This run uses the IHP SG13G2 PDK with a modified .lib file. The gates' delay, capacitance and power values were changed, so the results differ from those of the original IHP SG13G2. The other PDK files (.lef, .gds, wire RC) are unchanged.

===== config.mk =====
export PLATFORM = ihp-sg13g2
export DESIGN_NAME = pc_sequencer
export DESIGN_NICKNAME = d
export VERILOG_FILES = /design/src/rtl/pc_sequencer.sv
export SDC_FILE = /design/constraint.sdc
export NUM_CORES = 1
export LEC_CHECK = 0
export BUFFER_PORTS_ARGS = -buffer_cell sg13g2_buf_4
export CAP_MARGIN = 0
export CORE_ASPECT_RATIO = 1.4
export CORE_MARGIN = 20
export CORE_UTILIZATION = 30
export CTS_CLUSTER_SIZE = 4
export DETAILED_ROUTE_END_ITERATION = 12
export LIB_FILES = /design/modified/sg13g2_stdcell_typ_1p20V_25C.lib
export PLACE_DENSITY = 0.58
export SETUP_SLACK_MARGIN = 0.5
export SLEW_MARGIN = 30
export SYNTH_ARGS = -nofsm -noshare
export SYNTH_HDL_FRONTEND = slang
export SYNTH_SLANG_ARGS = --single-unit

===== constraint.sdc =====
create_clock -name Clk -period 1.9 [get_ports Clk]
set_input_delay 0.095 -clock Clk [delete_from_list [all_inputs] [get_ports Clk]]
set_output_delay 0.095 -clock Clk [all_outputs]
set_load 0.01 [all_outputs]

===== src/rtl/pc_sequencer.sv =====
// Multi-cycle control sequencer: drives PC unit, ALU, register file and memory port per instruction.
// Latency: 2 (j/illegal), 3 (beq), 4 (R-type/ori/lui/sw), 5 (lw) cycles plus one per memory wait cycle.
// Backpressure: MemReq holds and the state stalls while MemReady is low in FETCH or MEM.
module pc_sequencer (
  input  logic        Clk,
  input  logic        ReSet_n,
  input  logic [5:0]  Op,
  input  logic [5:0]  Funct,
  input  logic        Zero,
  input  logic        MemReady,
  input  logic        Halt,
  output logic        MemReq,
  output logic        MemWe,
  output logic        IorD,
  output logic        IrWr,
  output logic        PcEn,
  output logic        PcSel,
  output logic        Jump,
  output logic        AluSrc,
  output logic [1:0]  AluOp,
  output logic        RegWr,
  output logic        RegDst,
  output logic        MemToReg,
  output logic        Illegal,
  output logic [2:0]  State,
  output logic [31:0] InstrCnt
);

  typedef enum logic [2:0] {
    S_FETCH  = 3'd0,
    S_DECODE = 3'd1,
    S_EXEC   = 3'd2,
    S_MEM    = 3'd3,
    S_WB     = 3'd4
  } state_e;

  localparam logic [5:0] OP_RTYPE = 6'h00;
  localparam logic [5:0] OP_J     = 6'h02;
  localparam logic [5:0] OP_BEQ   = 6'h04;
  localparam logic [5:0] OP_ORI   = 6'h0D;
  localparam logic [5:0] OP_LUI   = 6'h0F;
  localparam logic [5:0] OP_LW    = 6'h23;
  localparam logic [5:0] OP_SW    = 6'h2B;

  localparam logic [1:0] ALU_ADD   = 2'b00;
  localparam logic [1:0] ALU_SUB   = 2'b01;
  localparam logic [1:0] ALU_FUNCT = 2'b10;
  localparam logic [1:0] ALU_ORLUI = 2'b11;

  state_e      state_q, state_d;
  // Set once a fetch request is on the bus, so a late Halt cannot withdraw it.
  logic        fetch_busy_q, fetch_busy_d;
  logic [31:0] instr_cnt_q, instr_cnt_d;

  logic is_rtype, is_j, is_beq, is_ori, is_lui, is_lw, is_sw, is_legal;

  // Opcode classification; unknown funct values still run as R-type.
  always_comb begin
    is_rtype = (Op == OP_RTYPE);
    is_j     = (Op == OP_J);
    is_beq   = (Op == OP_BEQ);
    is_ori   = (Op == OP_ORI);
    is_lui   = (Op == OP_LUI);
    is_lw    = (Op == OP_LW);
    is_sw    = (Op == OP_SW);
    is_legal = is_rtype | is_j | is_beq | is_ori | is_lui | is_lw | is_sw;
  end

  // Next-state and control outputs; everything is forced low while reset is asserted.
  always_comb begin
    state_d      = state_q;
    fetch_busy_d = fetch_busy_q;
    MemReq       = 1'b0;
    MemWe        = 1'b0;
    IorD         = 1'b0;
    IrWr         = 1'b0;
    PcEn         = 1'b0;
    PcSel        = 1'b0;
    Jump         = 1'b0;
    AluSrc       = 1'b0;
    AluOp        = ALU_ADD;
    RegWr        = 1'b0;
    RegDst       = 1'b0;
    MemToReg     = 1'b0;
    Illegal      = 1'b0;

    if (ReSet_n) begin
      case (state_q)
        S_FETCH: begin
          if (!Halt || fetch_busy_q) begin
            MemReq = 1'b1;
            if (MemReady) begin
              IrWr         = 1'b1;
              fetch_busy_d = 1'b0;
              state_d      = S_DECODE;
            end else begin
              fetch_busy_d = 1'b1;
            end
          end
        end

        S_DECODE: begin
          if (is_j) begin
            PcEn    = 1'b1;
            Jump    = 1'b1;
            state_d = S_FETCH;
          end else if (!is_legal) begin
            PcEn    = 1'b1;
            Illegal = 1'b1;
            state_d = S_FETCH;
          end else begin
            state_d = S_EXEC;
          end
        end

        S_EXEC: begin
          if (is_beq) begin
            AluOp   = ALU_SUB;
            PcEn    = 1'b1;
            PcSel   = Zero;
            state_d = S_FETCH;
          end else if (is_lw || is_sw) begin
            AluSrc  = 1'b1;
            AluOp   = ALU_ADD;
            state_d = S_MEM;
          end else if (is_rtype) begin
            AluOp   = ALU_FUNCT;
            state_d = S_WB;
          end else if (is_ori || is_lui) begin
            AluSrc  = 1'b1;
            AluOp   = ALU_ORLUI;
            state_d = S_WB;
          end else begin
            // Unreachable with a stable Op; recover to a clean fetch.
            state_d = S_FETCH;
          end
        end

        S_MEM: begin
          if (is_lw || is_sw) begin
            MemReq = 1'b1;
            IorD   = 1'b1;
            MemWe  = is_sw;
            if (MemReady) begin
              if (is_sw) begin
                PcEn    = 1'b1;
                state_d = S_FETCH;
              end else begin
                state_d = S_WB;
              end
            end
          end else begin
            state_d = S_FETCH;
          end
        end

        S_WB: begin
          RegWr    = 1'b1;
          PcEn     = 1'b1;
          RegDst   = is_rtype;
          MemToReg = is_lw;
          state_d  = S_FETCH;
        end

        default: begin
          state_d      = S_FETCH;
          fetch_busy_d = 1'b0;
        end
      endcase
    end
  end

  // Retired count advances on the single PC strobe of each instruction and wraps naturally.
  always_comb begin
    instr_cnt_d = instr_cnt_q + 32'(PcEn);
  end

  // State, fetch-in-flight flag and retired counter registers.
  always_ff @(posedge Clk or negedge ReSet_n) begin
    if (!ReSet_n) begin
      state_q      <= S_FETCH;
      fetch_busy_q <= 1'b0;
      instr_cnt_q  <= 32'd0;
    end else begin
      state_q      <= state_d;
      fetch_busy_q <= fetch_busy_d;
      instr_cnt_q  <= instr_cnt_d;
    end
  end

  assign State    = state_q;
  assign InstrCnt = instr_cnt_q;

  // The instruction register must hold Op/Funct steady once decoding has started.
  a_ir_stable : assert property (@(posedge Clk) disable iff (!ReSet_n)
    (state_q inside {S_EXEC, S_MEM, S_WB}) |-> ($stable(Op) && $stable(Funct)));

endmodule


===== ihp-sg13g2_excerpts/config.mk =====
# Some lines of ihp-sg13g2/config.mk
# A value set with ?= is a default, which the design's own settings replace.
export DONT_USE_CELLS += \
sg13g2_lgcp_1 \
sg13g2_sighold \
sg13g2_slgcp_1 \
sg13g2_dfrbp_2
export MIN_ROUTING_LAYER    ?= Metal2
export MAX_ROUTING_LAYER    ?= Metal5

===== ihp-sg13g2_excerpts/tech.lef =====
# Some lines of ihp-sg13g2/lef/sg13g2_tech.lef
LAYER Metal2
  TYPE ROUTING ;
  DIRECTION VERTICAL ;
  PITCH 0.48 ;
  WIDTH 0.20 ;
END Metal2
LAYER Metal3
  TYPE ROUTING ;
  DIRECTION HORIZONTAL ;
  PITCH 0.42 ;
  WIDTH 0.20 ;
END Metal3
LAYER Metal4
  TYPE ROUTING ;
  DIRECTION VERTICAL ;
  PITCH 0.48 ;
  WIDTH 0.20 ;
END Metal4
LAYER Metal5
  TYPE ROUTING ;
  DIRECTION HORIZONTAL ;
  PITCH 0.42 ;
  WIDTH 0.20 ;
END Metal5
# Some lines of ihp-sg13g2/lef/sg13g2_stdcell.lef
SITE CoreSite
  CLASS CORE ;
  SIZE 0.48 BY 3.78 ;
END CoreSite

===== ihp-sg13g2_excerpts/setRC.tcl =====
# Some lines of ihp-sg13g2/setRC.tcl
# kohm/um and pF/um, for estimates until the routed wires are extracted.
set_layer_rc -layer Metal2 -resistance 2.53519E-03 -capacitance 1.69121E-04
set_layer_rc -layer Metal3 -resistance 1.54329E-03 -capacitance 1.82832E-04
set_layer_rc -layer Metal4 -resistance 6.31424E-04 -capacitance 1.66454E-04
set_layer_rc -layer Metal5 -resistance 6.84051E-04 -capacitance 8.57431E-05
set_wire_rc -signal -resistance 2.07259E-03 -capacitance 1.73072E-04
set_wire_rc -clock -resistance 2.48603E-03 -capacitance 1.44812E-04

===== ihp-sg13g2_excerpts/modified/cells.lib =====
/* modified .lib (not the original values) */
/* Excerpt of the modified library that the flow read. It holds, for a selection of cell families,
   the type with the most instances after synthesis of the first run. Some cells of the worst setup
   path after synthesis of the first run are included. Some of that path's arcs have their delay
   table, with only the index points near the path's slews and loads. Of an arc's conditions, only
   those that set its delay on the path are kept. Further tables are examples, with their first few
   index points only. Everything else is left out. */
/* /design/modified/sg13g2_stdcell_typ_1p20V_25C.lib (modified) */
library (sg13g2_stdcell_typ_1p20V_25C) {
  delay_model : table_lookup;
  capacitive_load_unit (1,pf);
  leakage_power_unit : "1pW";
  time_unit : "1ns";
  voltage_unit : "1V";
  input_threshold_pct_fall : 50;
  input_threshold_pct_rise : 50;
  nom_voltage : 1.2;
  output_threshold_pct_fall : 50;
  output_threshold_pct_rise : 50;
  slew_lower_threshold_pct_fall : 20;
  slew_lower_threshold_pct_rise : 20;
  slew_upper_threshold_pct_fall : 80;
  slew_upper_threshold_pct_rise : 80;
  power_lut_template (POWER_7x7ds1) {
    variable_1 : input_transition_time;
    variable_2 : total_output_net_capacitance;
  }
  lu_table_template (TIMING_DELAY_7x7ds1) {
    variable_1 : input_net_transition;
    variable_2 : total_output_net_capacitance;
  }
  power_lut_template (passive_POWER_7x1ds1) {
    variable_1 : input_transition_time;
  }
  cell (sg13g2_a21oi_1) {
    area : 9.072;
    cell_leakage_power : 97.3055;
    pin (Y) {
      direction : "output";
      function : "!((A1*A2)+B1)";
      timing () {
        related_pin : "A1";
        timing_sense : negative_unate;
        timing_type : combinational;
        cell_rise (TIMING_DELAY_7x7ds1) {
          index_1 ("0.0186, 0.0966");
          index_2 ("0.001, 0.0234");
          values ( \
            "0.0516012, 0.196573", \
            "0.0799126, 0.232278" \
          );
        }
      }
    }
    pin (A1) {
      direction : "input";
      capacitance : 0.00244128;
      rise_capacitance : 0.0024186;
      fall_capacitance : 0.00246396;
    }
    pin (A2) {
      direction : "input";
      capacitance : 0.00247009;
      rise_capacitance : 0.00250761;
      fall_capacitance : 0.00243256;
    }
    pin (B1) {
      direction : "input";
      capacitance : 0.00233141;
      rise_capacitance : 0.00238853;
      fall_capacitance : 0.00227431;
    }
  }
  cell (sg13g2_and2_1) {
    area : 9.072;
    cell_leakage_power : 67.4289;
    pin (X) {
      direction : "output";
      function : "(A*B)";
    }
    pin (A) {
      direction : "input";
      capacitance : 0.00195777;
      rise_capacitance : 0.00195916;
      fall_capacitance : 0.00195637;
    }
    pin (B) {
      direction : "input";
      capacitance : 0.00195281;
      rise_capacitance : 0.00199391;
      fall_capacitance : 0.00191171;
    }
  }
  cell (sg13g2_and4_1) {
    area : 14.5152;
    pin (X) {
      direction : "output";
      function : "(A*B*C*D)";
      timing () {
        related_pin : "B";
        timing_sense : positive_unate;
        timing_type : combinational;
        cell_rise (TIMING_DELAY_7x7ds1) {
          index_1 ("0.0966, 0.174");
          index_2 ("0.001, 0.0234, 0.039");
          values ( \
            "0.24028, 0.368034, 0.437554", \
            "0.276257, 0.406246, 0.476049" \
          );
        }
      }
    }
    pin (A) {
      direction : "input";
      capacitance : 0.00182472;
      rise_capacitance : 0.00181443;
      fall_capacitance : 0.00183502;
    }
    pin (B) {
      direction : "input";
      capacitance : 0.00192176;
      rise_capacitance : 0.0019483;
      fall_capacitance : 0.00189521;
    }
    pin (C) {
      direction : "input";
      capacitance : 0.00191822;
      rise_capacitance : 0.00195193;
      fall_capacitance : 0.00188451;
    }
    pin (D) {
      direction : "input";
      capacitance : 0.00192435;
      rise_capacitance : 0.00196532;
      fall_capacitance : 0.00188336;
    }
  }
  cell (sg13g2_buf_8) {
    area : 23.5872;
    cell_leakage_power : 706.544;
    pin (X) {
      direction : "output";
      function : "A";
      timing () {
        related_pin : "A";
        timing_sense : positive_unate;
        timing_type : combinational;
        cell_rise (TIMING_DELAY_7x7ds1) {
          index_1 ("0.0186, 0.0966");
          index_2 ("0.001, 0.1872, 0.312");
          values ( \
            "0.0687206, 0.158315, 0.212271", \
            "0.115225, 0.206265, 0.260038" \
          );
        }
      }
    }
    pin (A) {
      direction : "input";
      capacitance : 0.00788052;
      rise_capacitance : 0.00801214;
      fall_capacitance : 0.0077489;
    }
  }
  cell (sg13g2_dfrbpq_1) {
    area : 48.9888;
    cell_leakage_power : 260.363;
    pin (Q) {
      direction : "output";
      function : "IQ";
      timing () {
        related_pin : "CLK";
        timing_sense : non_unate;
        timing_type : rising_edge;
        cell_rise (TIMING_DELAY_7x7ds1) {
          index_1 ("0.0186, 0.0966");
          index_2 ("0.001, 0.0234");
          values ( \
            "0.259478, 0.367783", \
            "0.321846, 0.431105" \
          );
        }
      }
    }
    pin (CLK) {
      direction : "input";
      capacitance : 0.00229883;
      rise_capacitance : 0.00246456;
      fall_capacitance : 0.00210549;
      internal_power () {
        rise_power (passive_POWER_7x1ds1) {
          index_1 ("0.0186, 0.0966");
          values ( \
            "0.0141399, 0.0136454" \
          );
        }
      }
    }
    pin (D) {
      direction : "input";
      capacitance : 0.00117828;
      rise_capacitance : 0.00116991;
      fall_capacitance : 0.00118667;
    }
    pin (RESET_B) {
      direction : "input";
      capacitance : 0.00422193;
      rise_capacitance : 0.00423017;
      fall_capacitance : 0.00421506;
    }
    ff (IQ,IQN) {
      clear : "RESET_B'";
      clocked_on : "CLK";
      next_state : "D";
    }
  }
  cell (sg13g2_inv_1) {
    area : 5.4432;
    cell_leakage_power : 42.2121;
    pin (Y) {
      direction : "output";
      function : "!(A)";
      timing () {
        related_pin : "A";
        timing_sense : negative_unate;
        timing_type : combinational;
        cell_rise (TIMING_DELAY_7x7ds1) {
          index_1 ("0.0186, 0.0966");
          index_2 ("0.001, 0.0234, 0.039");
          values ( \
            "0.0215929, 0.0891417, 0.134544", \
            "0.0418251, 0.133748, 0.180959" \
          );
        }
      }
    }
    pin (A) {
      direction : "input";
      capacitance : 0.00252336;
      rise_capacitance : 0.0025689;
      fall_capacitance : 0.00247782;
    }
  }
  cell (sg13g2_nand2_1) {
    area : 7.2576;
    cell_leakage_power : 43.0602;
    pin (Y) {
      direction : "output";
      function : "!(A*B)";
      internal_power () {
        related_pin : "B";
        rise_power (POWER_7x7ds1) {
          index_1 ("0.0186, 0.0966, 0.174");
          index_2 ("0.001, 0.0234, 0.039");
          values ( \
            "0.00230178, 0.00247588, 0.00244675", \
            "0.00212177, 0.00231524, 0.00232138", \
            "0.00225905, 0.00224248, 0.00228626" \
          );
        }
      }
    }
    pin (A) {
      direction : "input";
      capacitance : 0.00219331;
      rise_capacitance : 0.00222501;
      fall_capacitance : 0.00216161;
    }
    pin (B) {
      direction : "input";
      capacitance : 0.00226337;
      rise_capacitance : 0.00235298;
      fall_capacitance : 0.00217375;
    }
  }
  cell (sg13g2_nand3_1) {
    area : 9.072;
    pin (Y) {
      direction : "output";
      function : "!(A*B*C)";
      timing () {
        related_pin : "C";
        timing_sense : negative_unate;
        timing_type : combinational;
        cell_fall (TIMING_DELAY_7x7ds1) {
          index_1 ("0.0186, 0.0966");
          index_2 ("0.001, 0.0234");
          values ( \
            "0.0725819, 0.244492", \
            "0.105274, 0.284179" \
          );
        }
      }
    }
    pin (A) {
      direction : "input";
      capacitance : 0.00218863;
      rise_capacitance : 0.00221596;
      fall_capacitance : 0.00216129;
    }
    pin (B) {
      direction : "input";
      capacitance : 0.00228721;
      rise_capacitance : 0.00236733;
      fall_capacitance : 0.00220709;
    }
    pin (C) {
      direction : "input";
      capacitance : 0.00226417;
      rise_capacitance : 0.00235619;
      fall_capacitance : 0.00217215;
    }
  }
  cell (sg13g2_nor3_1) {
    area : 9.072;
    cell_leakage_power : 69.4114;
    pin (Y) {
      direction : "output";
      function : "!(A+B+C)";
    }
    pin (A) {
      direction : "input";
      capacitance : 0.00313142;
      rise_capacitance : 0.00308894;
      fall_capacitance : 0.00317389;
    }
    pin (B) {
      direction : "input";
      capacitance : 0.00314315;
      rise_capacitance : 0.00313316;
      fall_capacitance : 0.00315316;
    }
    pin (C) {
      direction : "input";
      capacitance : 0.00301471;
      rise_capacitance : 0.00309523;
      fall_capacitance : 0.00293419;
    }
  }
  cell (sg13g2_nor4_1) {
    area : 10.8864;
    pin (Y) {
      direction : "output";
      function : "!(A+B+C+D)";
      timing () {
        related_pin : "B";
        timing_sense : negative_unate;
        timing_type : combinational;
        cell_rise (TIMING_DELAY_7x7ds1) {
          index_1 ("0.0966, 0.174");
          index_2 ("0.001, 0.0234");
          values ( \
            "0.171404, 0.509175", \
            "0.192522, 0.53564" \
          );
        }
      }
    }
    pin (A) {
      direction : "input";
      capacitance : 0.00310622;
      rise_capacitance : 0.0030705;
      fall_capacitance : 0.00314193;
    }
    pin (B) {
      direction : "input";
      capacitance : 0.00312312;
      rise_capacitance : 0.00311362;
      fall_capacitance : 0.0031326;
    }
    pin (C) {
      direction : "input";
      capacitance : 0.00309122;
      rise_capacitance : 0.00310562;
      fall_capacitance : 0.00307682;
    }
    pin (D) {
      direction : "input";
      capacitance : 0.00294589;
      rise_capacitance : 0.00304144;
      fall_capacitance : 0.00285036;
    }
  }
  cell (sg13g2_o21ai_1) {
    area : 9.072;
    cell_leakage_power : 110.177;
    pin (Y) {
      direction : "output";
      function : "!((A1+A2)*B1)";
      timing () {
        related_pin : "A1";
        timing_sense : negative_unate;
        timing_type : combinational;
        cell_rise (TIMING_DELAY_7x7ds1) {
          index_1 ("0.0186, 0.0966, 0.174");
          index_2 ("0.001, 0.0234");
          values ( \
            "0.111625, 0.373457", \
            "0.159232, 0.427573", \
            "0.190186, 0.473888" \
          );
        }
      }
    }
    pin (A1) {
      direction : "input";
      capacitance : 0.0028321;
      rise_capacitance : 0.00290991;
      fall_capacitance : 0.00275429;
    }
    pin (A2) {
      direction : "input";
      capacitance : 0.0028061;
      rise_capacitance : 0.00296313;
      fall_capacitance : 0.00264907;
    }
    pin (B1) {
      direction : "input";
      capacitance : 0.00269609;
      rise_capacitance : 0.00277168;
      fall_capacitance : 0.0026205;
    }
  }
  cell (sg13g2_or2_1) {
    area : 9.072;
    cell_leakage_power : 60.8944;
    pin (X) {
      direction : "output";
      function : "(A+B)";
      timing () {
        related_pin : "A";
        timing_sense : positive_unate;
        timing_type : combinational;
        cell_rise (TIMING_DELAY_7x7ds1) {
          index_1 ("0.0186, 0.0966, 0.174");
          index_2 ("0.001, 0.0234");
          values ( \
            "0.0975144, 0.21165", \
            "0.161808, 0.276848", \
            "0.20327, 0.319815" \
          );
        }
      }
    }
    pin (A) {
      direction : "input";
      capacitance : 0.00232062;
      rise_capacitance : 0.00231174;
      fall_capacitance : 0.0023295;
    }
    pin (B) {
      direction : "input";
      capacitance : 0.00215929;
      rise_capacitance : 0.00220802;
      fall_capacitance : 0.00211055;
    }
  }
  cell (sg13g2_xnor2_1) {
    area : 14.5152;
    cell_leakage_power : 188.924;
    pin (Y) {
      direction : "output";
      function : "!(A^B)";
      timing () {
        related_pin : "B";
        timing_sense : positive_unate;
        timing_type : combinational;
        when : "A";
        cell_fall (TIMING_DELAY_7x7ds1) {
          index_1 ("0.0966, 0.174");
          index_2 ("0.001, 0.0234");
          values ( \
            "0.119552, 0.227264", \
            "0.14346, 0.252503" \
          );
        }
      }
      internal_power () {
        related_pin : "B";
        rise_power (POWER_7x7ds1) {
          index_1 ("0.0186, 0.0966");
          index_2 ("0.001, 0.0234");
          values ( \
            "0.0126479, 0.0125953", \
            "0.0121118, 0.0123624" \
          );
        }
      }
    }
    pin (A) {
      direction : "input";
      capacitance : 0.00455365;
      rise_capacitance : 0.00458053;
      fall_capacitance : 0.00452677;
    }
    pin (B) {
      direction : "input";
      capacitance : 0.00412153;
      rise_capacitance : 0.00413878;
      fall_capacitance : 0.00410428;
    }
  }
}

# results with the modified .lib
# ---- Use of the excerpt's cells after synthesis of the first run
# cell_type count area_um2
set synth_cell_usage {}
lappend synth_cell_usage {dfrbpq_1 36 1763.6}
lappend synth_cell_usage {xnor2_1 24 348.4}
lappend synth_cell_usage {nand2_1 20 145.2}
lappend synth_cell_usage {nand3_1 15 136.1}
lappend synth_cell_usage {and2_1 11 99.8}
lappend synth_cell_usage {nor3_1 11 99.8}
lappend synth_cell_usage {o21ai_1 9 81.6}
lappend synth_cell_usage {inv_1 9 49.0}
lappend synth_cell_usage {nor4_1 8 87.1}
lappend synth_cell_usage {and4_1 7 101.6}
lappend synth_cell_usage {a21oi_1 7 63.5}
lappend synth_cell_usage {buf_8 3 70.8}
lappend synth_cell_usage {or2_1 3 27.2}
lappend synth_cell_usage {{other types (16)} 54 649.5}
lappend synth_cell_usage {{all cells} 217 3723.1}

# ---- Worst setup path after synthesis of the first run, arc by arc
# No wires, ideal clock.
dict set report synth_launch {
  path_kind {register to register}
  launch_clock_arrival_ns 0.0000
}
# cell_type arc edge_in_out in_slew_ns fanout load_cap_pF arc_delay_ns
set synth_path_arcs {}
lappend synth_path_arcs {dfrbpq_1 CLK->Q rise->rise 0.0000 5 0.0213 0.3424}
lappend synth_path_arcs {and4_1 B->X rise->rise 0.1575 3 0.0071 0.3039}
lappend synth_path_arcs {nand3_1 C->Y rise->fall 0.0874 4 0.0118 0.1875}
lappend synth_path_arcs {nor4_1 B->Y fall->rise 0.1725 2 0.0043 0.2432}
lappend synth_path_arcs {and3_1 B->X rise->rise 0.1896 2 0.0047 0.2586}
lappend synth_path_arcs {nand4_1 D->Y rise->fall 0.0644 1 0.0041 0.1563}
lappend synth_path_arcs {xnor2_1 B->Y fall->fall 0.1344 1 0.0012 0.1322}
dict set report synth_capture {
  arrival_ns 1.6239
  required_ns 1.6886
  slack_ns 0.0647
}

# results with the modified .lib
==> results of run 1 <==
==> repair_timing <==
item / in CTS / in global routing
pin swaps: 22 / 22
setup endpoints to repair: 50 / 56
gates resized for setup: 42 / 32
setup buffers: 29 / 14
endpoints found under the hold margin: 0 / 0
==> worst max-delay path, delay by kind of cell (launching register included) <==
| family | cells | cell delay [ns] |
|---|---|---|
| AND/OR/NAND/NOR | 1 | 0.19 |
| buffers and inverters | 3 | 0.36 |
| flip-flops | 1 | 0.35 |
| AO/OA/AOI/OAI | 5 | 0.73 |
==> state kept, by name (all words and copies together) (netlist names) <==
register      count
fetch_busy_q      1
State             3
InstrCnt         32
==> stage by stage <==
stage | std cells | setup TNS (ns)
after floorplan | 217 | 0
after global placement | 326 | -0.848
after detailed placement | 326 | -0.137
after CTS | 371 | 0
after global routing | 385 | -1.03
final | 385 | 0
==> final cells by class <==
type / count / area (sq um)
flip-flops and latches: 36 / 1790
multi-input cells: 164 / 1950
clock buffers: 16 / 189
repair buffers: 159 / 1940
inverters: 10 / 98.0
fillers: 721 / 6060
==> metal layers <==
layer | up-vias | track usage
Metal2 | 932 | 0.165
Metal3 | 48 | 0.0714
Metal1 | 1123 | -
Metal5 | - | 0
Metal4 | 0 | 0
==> cells by family after synthesis <==
logic type	count (synthesis)	synth area share
xor+xnor	32	0.125
compound gates	19	0.0487
simple gates	113	0.295
buf+inv	17	0.0580
flops	36	0.474
==> power breakdown <==
group          switching (uW)  internal, uW
sequential               28.2          1450
combinational             298           422
clock                     166           214
total                     492          2090
==> worst max-delay path by stage <==
stage / from / to / slack, ns / cells past startpoint
2_1_floorplan: State[1] / InstrCnt[29] / 0.15 / 9
3_3_place_gp: State[0] / InstrCnt[25] / -0.08 / 7
3_5_place_dp: State[0] / InstrCnt[25] / -0.04 / 7
4_1_cts: State[0] / PcEn / 0.05 / 9
5_1_grt: State[0] / InstrCnt[29] / -0.11 / 10
6_report: State[0] / State[1] / 0.02 / 9
==> synth_stat cells, drive strengths merged <==
cell type / instances / area (sq um)
nor2: 8 / 58.1
or2: 4 / 38.1
nand2: 20 / 145
xor2: 8 / 116
inv: 10 / 67.1
nor4: 9 / 109
a21o: 2 / 25.4
a21oi: 7 / 63.5
dfrbpq: 36 / 1760
nand3b: 4 / 50.8
o21ai: 9 / 81.6
xnor2: 24 / 348
nand2b: 4 / 36.3
nor2b: 3 / 27.2
nor3: 12 / 116
nand3: 15 / 136
nand4: 13 / 142
and3: 3 / 38.1
buf: 7 / 149
and4: 7 / 102
and2: 11 / 99.8
a22oi: 1 / 10.8
==> results.toml, run 1 <==
[outcome]
status = "completed"

[logic_synthesis]
netlist_area_sq_um = 3720
syn_nets = 234
synth_seq_area_share = 0.474
syn_avg_cell_area_sq_um = 17.2
syn_inst = 217
ys_warn_count = 1
ys_seq_elements = 36
synth.distinct_cells = 29

[worst_hold_path]
worstHoldPathCells = 3
whs_endpoint = "fetch_busy_q"
hold_start = "ReSet_n"
min-delay-path-class = "input port to register"

[power_and_ir_drop]
p_leak_uw = 0.271
ir_drop_v = 0.00437
power_density_nw_per_um2 = 432
p_total_uw = 2580

[timing]
fin_skew_ns = 0.00830
hold_slack_ns = 0.156
hold_viol = 0
fin_crit_sh = 0.989
slew_violations = 0
finalWorstSetupSlack_ns = 0.0210
rsz0062_at_grt = "yes"
fmax_mhz = 532
worst_pin_slew_ns = 0.232
relSlewSlack = 0.908
drv_fanout = 0
setup-violations-final = 0
final.min_clock_period_ns = 1.88

[cells_and_area]
syn_to_final_growth_pct = 60.2
final_nets = 397
layout_commonest_cell = "buf_1"
final_area_sq_um = 5970
utilization = 0.496
final_cell_mix = "buf_1 (74), buf_4 (63), xnor2_1 (24)"
antenna_cells = 0
drive_gt1_frac = 0.408

[global_route]
grt_max_degree = 9
grt_pass1_vias = 2046
antenna_found_initial = 0
grt_util_all_layers = 0.0559
grt-ovfl-total = 0
grt_pass1_wl_mm = 13.8

[routing]
routed.top_layer = "Metal4"
metal2_length_mm = 5.51
initialDrtViolationCount = 91
wl_metal3_mm = 3.53
wl_mm = 9.28
via_per_inst = 5.46
ant_nets = 0
wl_metal4_um = 241
vias = 2103
drc = 0
dr.pass1.iters = 4
wl_per_cell_um = 24.1

[die]
initial_utilization = 0.310
dieArea_sq_um = 23000
die_x_um = 134
core_sq_um = 12000
die_y_um = 172
tap_cells = 0
num_io_pins = 66
rows = 34

[cts]
clk_path_buf_depth = 2
cts-root-buf = "buf_4"
insertion_delay_ns = 0.29
cts_hold_buf = 0
numCtsBuffers = 9
cts_tree = "built"
cts.sinks = 36
path_clk_slew_ns = 0.05
htree_num_levels = 3

[placed_design]
dpl_cell_area_sq_um = 4990
hpwl_mm = 6.77
post-place-ws_ns = -0.0403
place_congestion = 0.549
portBuffers = 59

[worst_setup_path]
worstPathMaxFanout = 4
reg2reg_from = "State[0]"
rr_worst_depth = 9
path_cells = "buf_1 > buf_2 > or2_1 > o21ai_1 > o21ai_1 > o21ai_1 > buf_2 > o21ai_1 > o21ai_1"
cpPeakStageDelay_ns = 0.35
crit_required_ns = 1.95
path_common_cell = "o21ai_1"
crit_path_end_kind = "register"
r2r-end = "State[1]"
crit_slowest_cell = "dfrbpq_2"
start_kind = "register"
rrSetupSlack_ns = 0.02
worst_ep_arrival_time_ns = 1.93
crit_type = "register to register"

[run]
maxCapViolCount = 0
Power figures use the tool's default switching activity.
==> run 2: changes to the inputs <==
Settings changed: CORE_UTILIZATION 30 to 27, PLACE_DENSITY 0.58 to 0.54, SETUP_SLACK_MARGIN 0.5 to not set.
# results with the modified .lib
==> run 2 against run 1 <==
  * Total power down 7.3%
  * Clock skew shrank 0.0038 ns
  * Maximum frequency increased by 0.75%
  * Worst setup slack better by 0.014 ns
  * Sequential power about the same
  * First-iteration DRC count increased by 2.2%
  * Core utilization shrank 9.9 points
  * Die area increased by 8.1%
  * Design area shrank 11%
  * Register-to-register slack about the same
  * Final cell count is 8.6% lower
  * Non-clock buffer count shrank 30
==> results.toml, run 2 (same netlist as run 1, synthesis figures left out) <==
[outcome]
status = "completed"

[timing]
fmax_mhz = 536
setup-violations-final = 0
hold_viol = 0
hold_slack_ns = 0.0939
tns_ns = 0
fin_crit_sh = 0.982
worst_pin_slew_ns = 0.248
finalWorstSetupSlack_ns = 0.0349
relSlewSlack = 0.901
fin_skew_ns = 0.00447
drv_fanout = 0
final.min_clock_period_ns = 1.87
rsz0062_at_grt = "yes"
slew_violations = 0

[worst_setup_path]
crit_slowest_cell = "dfrbpq_2"
startpoint = "State[1]"
worstPathMaxFanout = 8
start_kind = "register"
path_common_cell = "buf_2"
cp_num_buf_inv = 3
crit_required_ns = 1.97
r2r-end = "InstrCnt[31]"
path_delay_family = "simple AND/OR/NAND/NOR gates"
rrSetupSlack_ns = 0.03
path_cells = "buf_2 > nand4_1 > or2_1 > and4_1 > buf_8 > buf_2 > nor3_2 > xor2_1"
worst_ep_arrival_time_ns = 1.93
rr_worst_depth = 8
reg2reg_from = "State[1]"
cpPeakStageDelay_ns = 0.36
path_depth = 8
crit_path_end_kind = "register"
crit_end = "InstrCnt[31]"
crit_type = "register to register"

[cells_and_area]
final_area_sq_um = 5330
syn_to_final_growth_pct = 43.3
drive_gt1_frac = 0.281
nFillCells = 871
final_cell_mix = "buf_4 (68), buf_1 (56), dfrbpq_1 (34)"
antenna_cells = 0
stdcell_count = 352
final_nets = 367
largest_reg_flops = 32
layout_commonest_cell = "buf_4"

[routing]
via_per_inst = 5.42
wl_per_cell_um = 23.8
drc = 0
vias = 1908
ant_nets = 0
initialDrtViolationCount = 93
dr.pass1.iters = 4
wl_mm = 8.39

[power_and_ir_drop]
ir_drop_v = 0.00341
switching_power_uw = 431
internal_power_uw = 1960
clockPowerShare = 0.150
power_density_nw_per_um2 = 448
p_leak_uw = 0.332
power_frac_comb = 0.240
seq_power_share = 0.610
p_sw_frac = 0.180

[die]
core_sq_um = 13500
num_io_pins = 66
rows = 36
dieArea_sq_um = 24900
tap_cells = 0
die_y_um = 179
initial_utilization = 0.277
die_x_um = 139

[global_route]
grt_util_metal4 = 0
use_metal2 = 0.137
busiest_layer = "Metal2"
antenna_found_initial = 0
grt_util_all_layers = 0.0485
grt_pass1_wl_mm = 13.0
grt_pass1_vias = 1978
grtUsagemetal3 = 0.0663
grt_max_degree = 9
grt-ovfl-total = 0

[run]
maxCapViolCount = 0

[cts]
numCtsBuffers = 9
htree_num_levels = 3
path_clk_slew_ns = 0.05
cts_hold_buf = 0
cts_tree = "built"
cts.sinks = 36
clk_path_buf_depth = 2
insertion_delay_ns = 0.28
cts-root-buf = "buf_4"

[placed_design]
dpl_cell_area_sq_um = 4970
portBuffers = 59
hpwl_mm = 6.81
dp_cells = 330
place_congestion = 0.534
post-place-ws_ns = -0.0433

[worst_hold_path]
min-delay-path-class = "input port to asynchronous set/reset pin"
run 2: worst min-delay path by stage:
stage,from,depth (start not counted),slack [ns],to
detailed placement,ReSet_n,1,0.39,State[0]
global placement,ReSet_n,1,0.39,State[0]
floorplan,Op[2],1,0.24,RegDst
CTS,ReSet_n,1,0.08,State[0]
global route,ReSet_n,1,0.07,State[0]
finish,ReSet_n,1,0.09,State[0]
run 2: repair_timing:
action                     CTS  global route
setup buffers                2             8
resized for setup            8            10
setup endpoints to repair   22            24
pin swaps                    6            14
run 2: cell type report:
type | instances | area (sq um) | share of cell area
Multi-Input combinational cell | 164 | 1780 | 0.334
Sequential cell | 36 | 1770 | 0.331
Timing Repair Buffer | 129 | 1530 | 0.288
Clock buffer | 13 | 167 | 0.0313
Inverter | 10 | 83.5 | 0.0156
run 2: stage by stage:
| stage | power, uW | utilization |
|---|---|---|
| after floorplan | 1740 | - |
| after global placement | 1980 | 0.369 |
| after detailed placement | 1990 | 0.369 |
| after CTS | 2360 | 0.387 |
| after global routing | 2490 | 0.396 |
| final | 2390 | 0.396 |
run 2: per-layer routing:
| layer | part of all wire | wire [um] |
|---|---|---|
| Metal2 | 0.59 | 4970 |
| Metal3 | 0.39 | 3270 |
| Metal4 | 0.018 | 155 |
| Metal5 | 0 | 0 |
run 2: power groups by stage:
stage / combinational (uW) / sequential, uW / clock, uW
global route: 621 / 1460 / 409
finish: 573 / 1460 / 358
global placement: 507 / 1470 / 0
detailed placement: 511 / 1470 / 0
floorplan: 233 / 1510 / 0
CTS: 533 / 1460 / 375
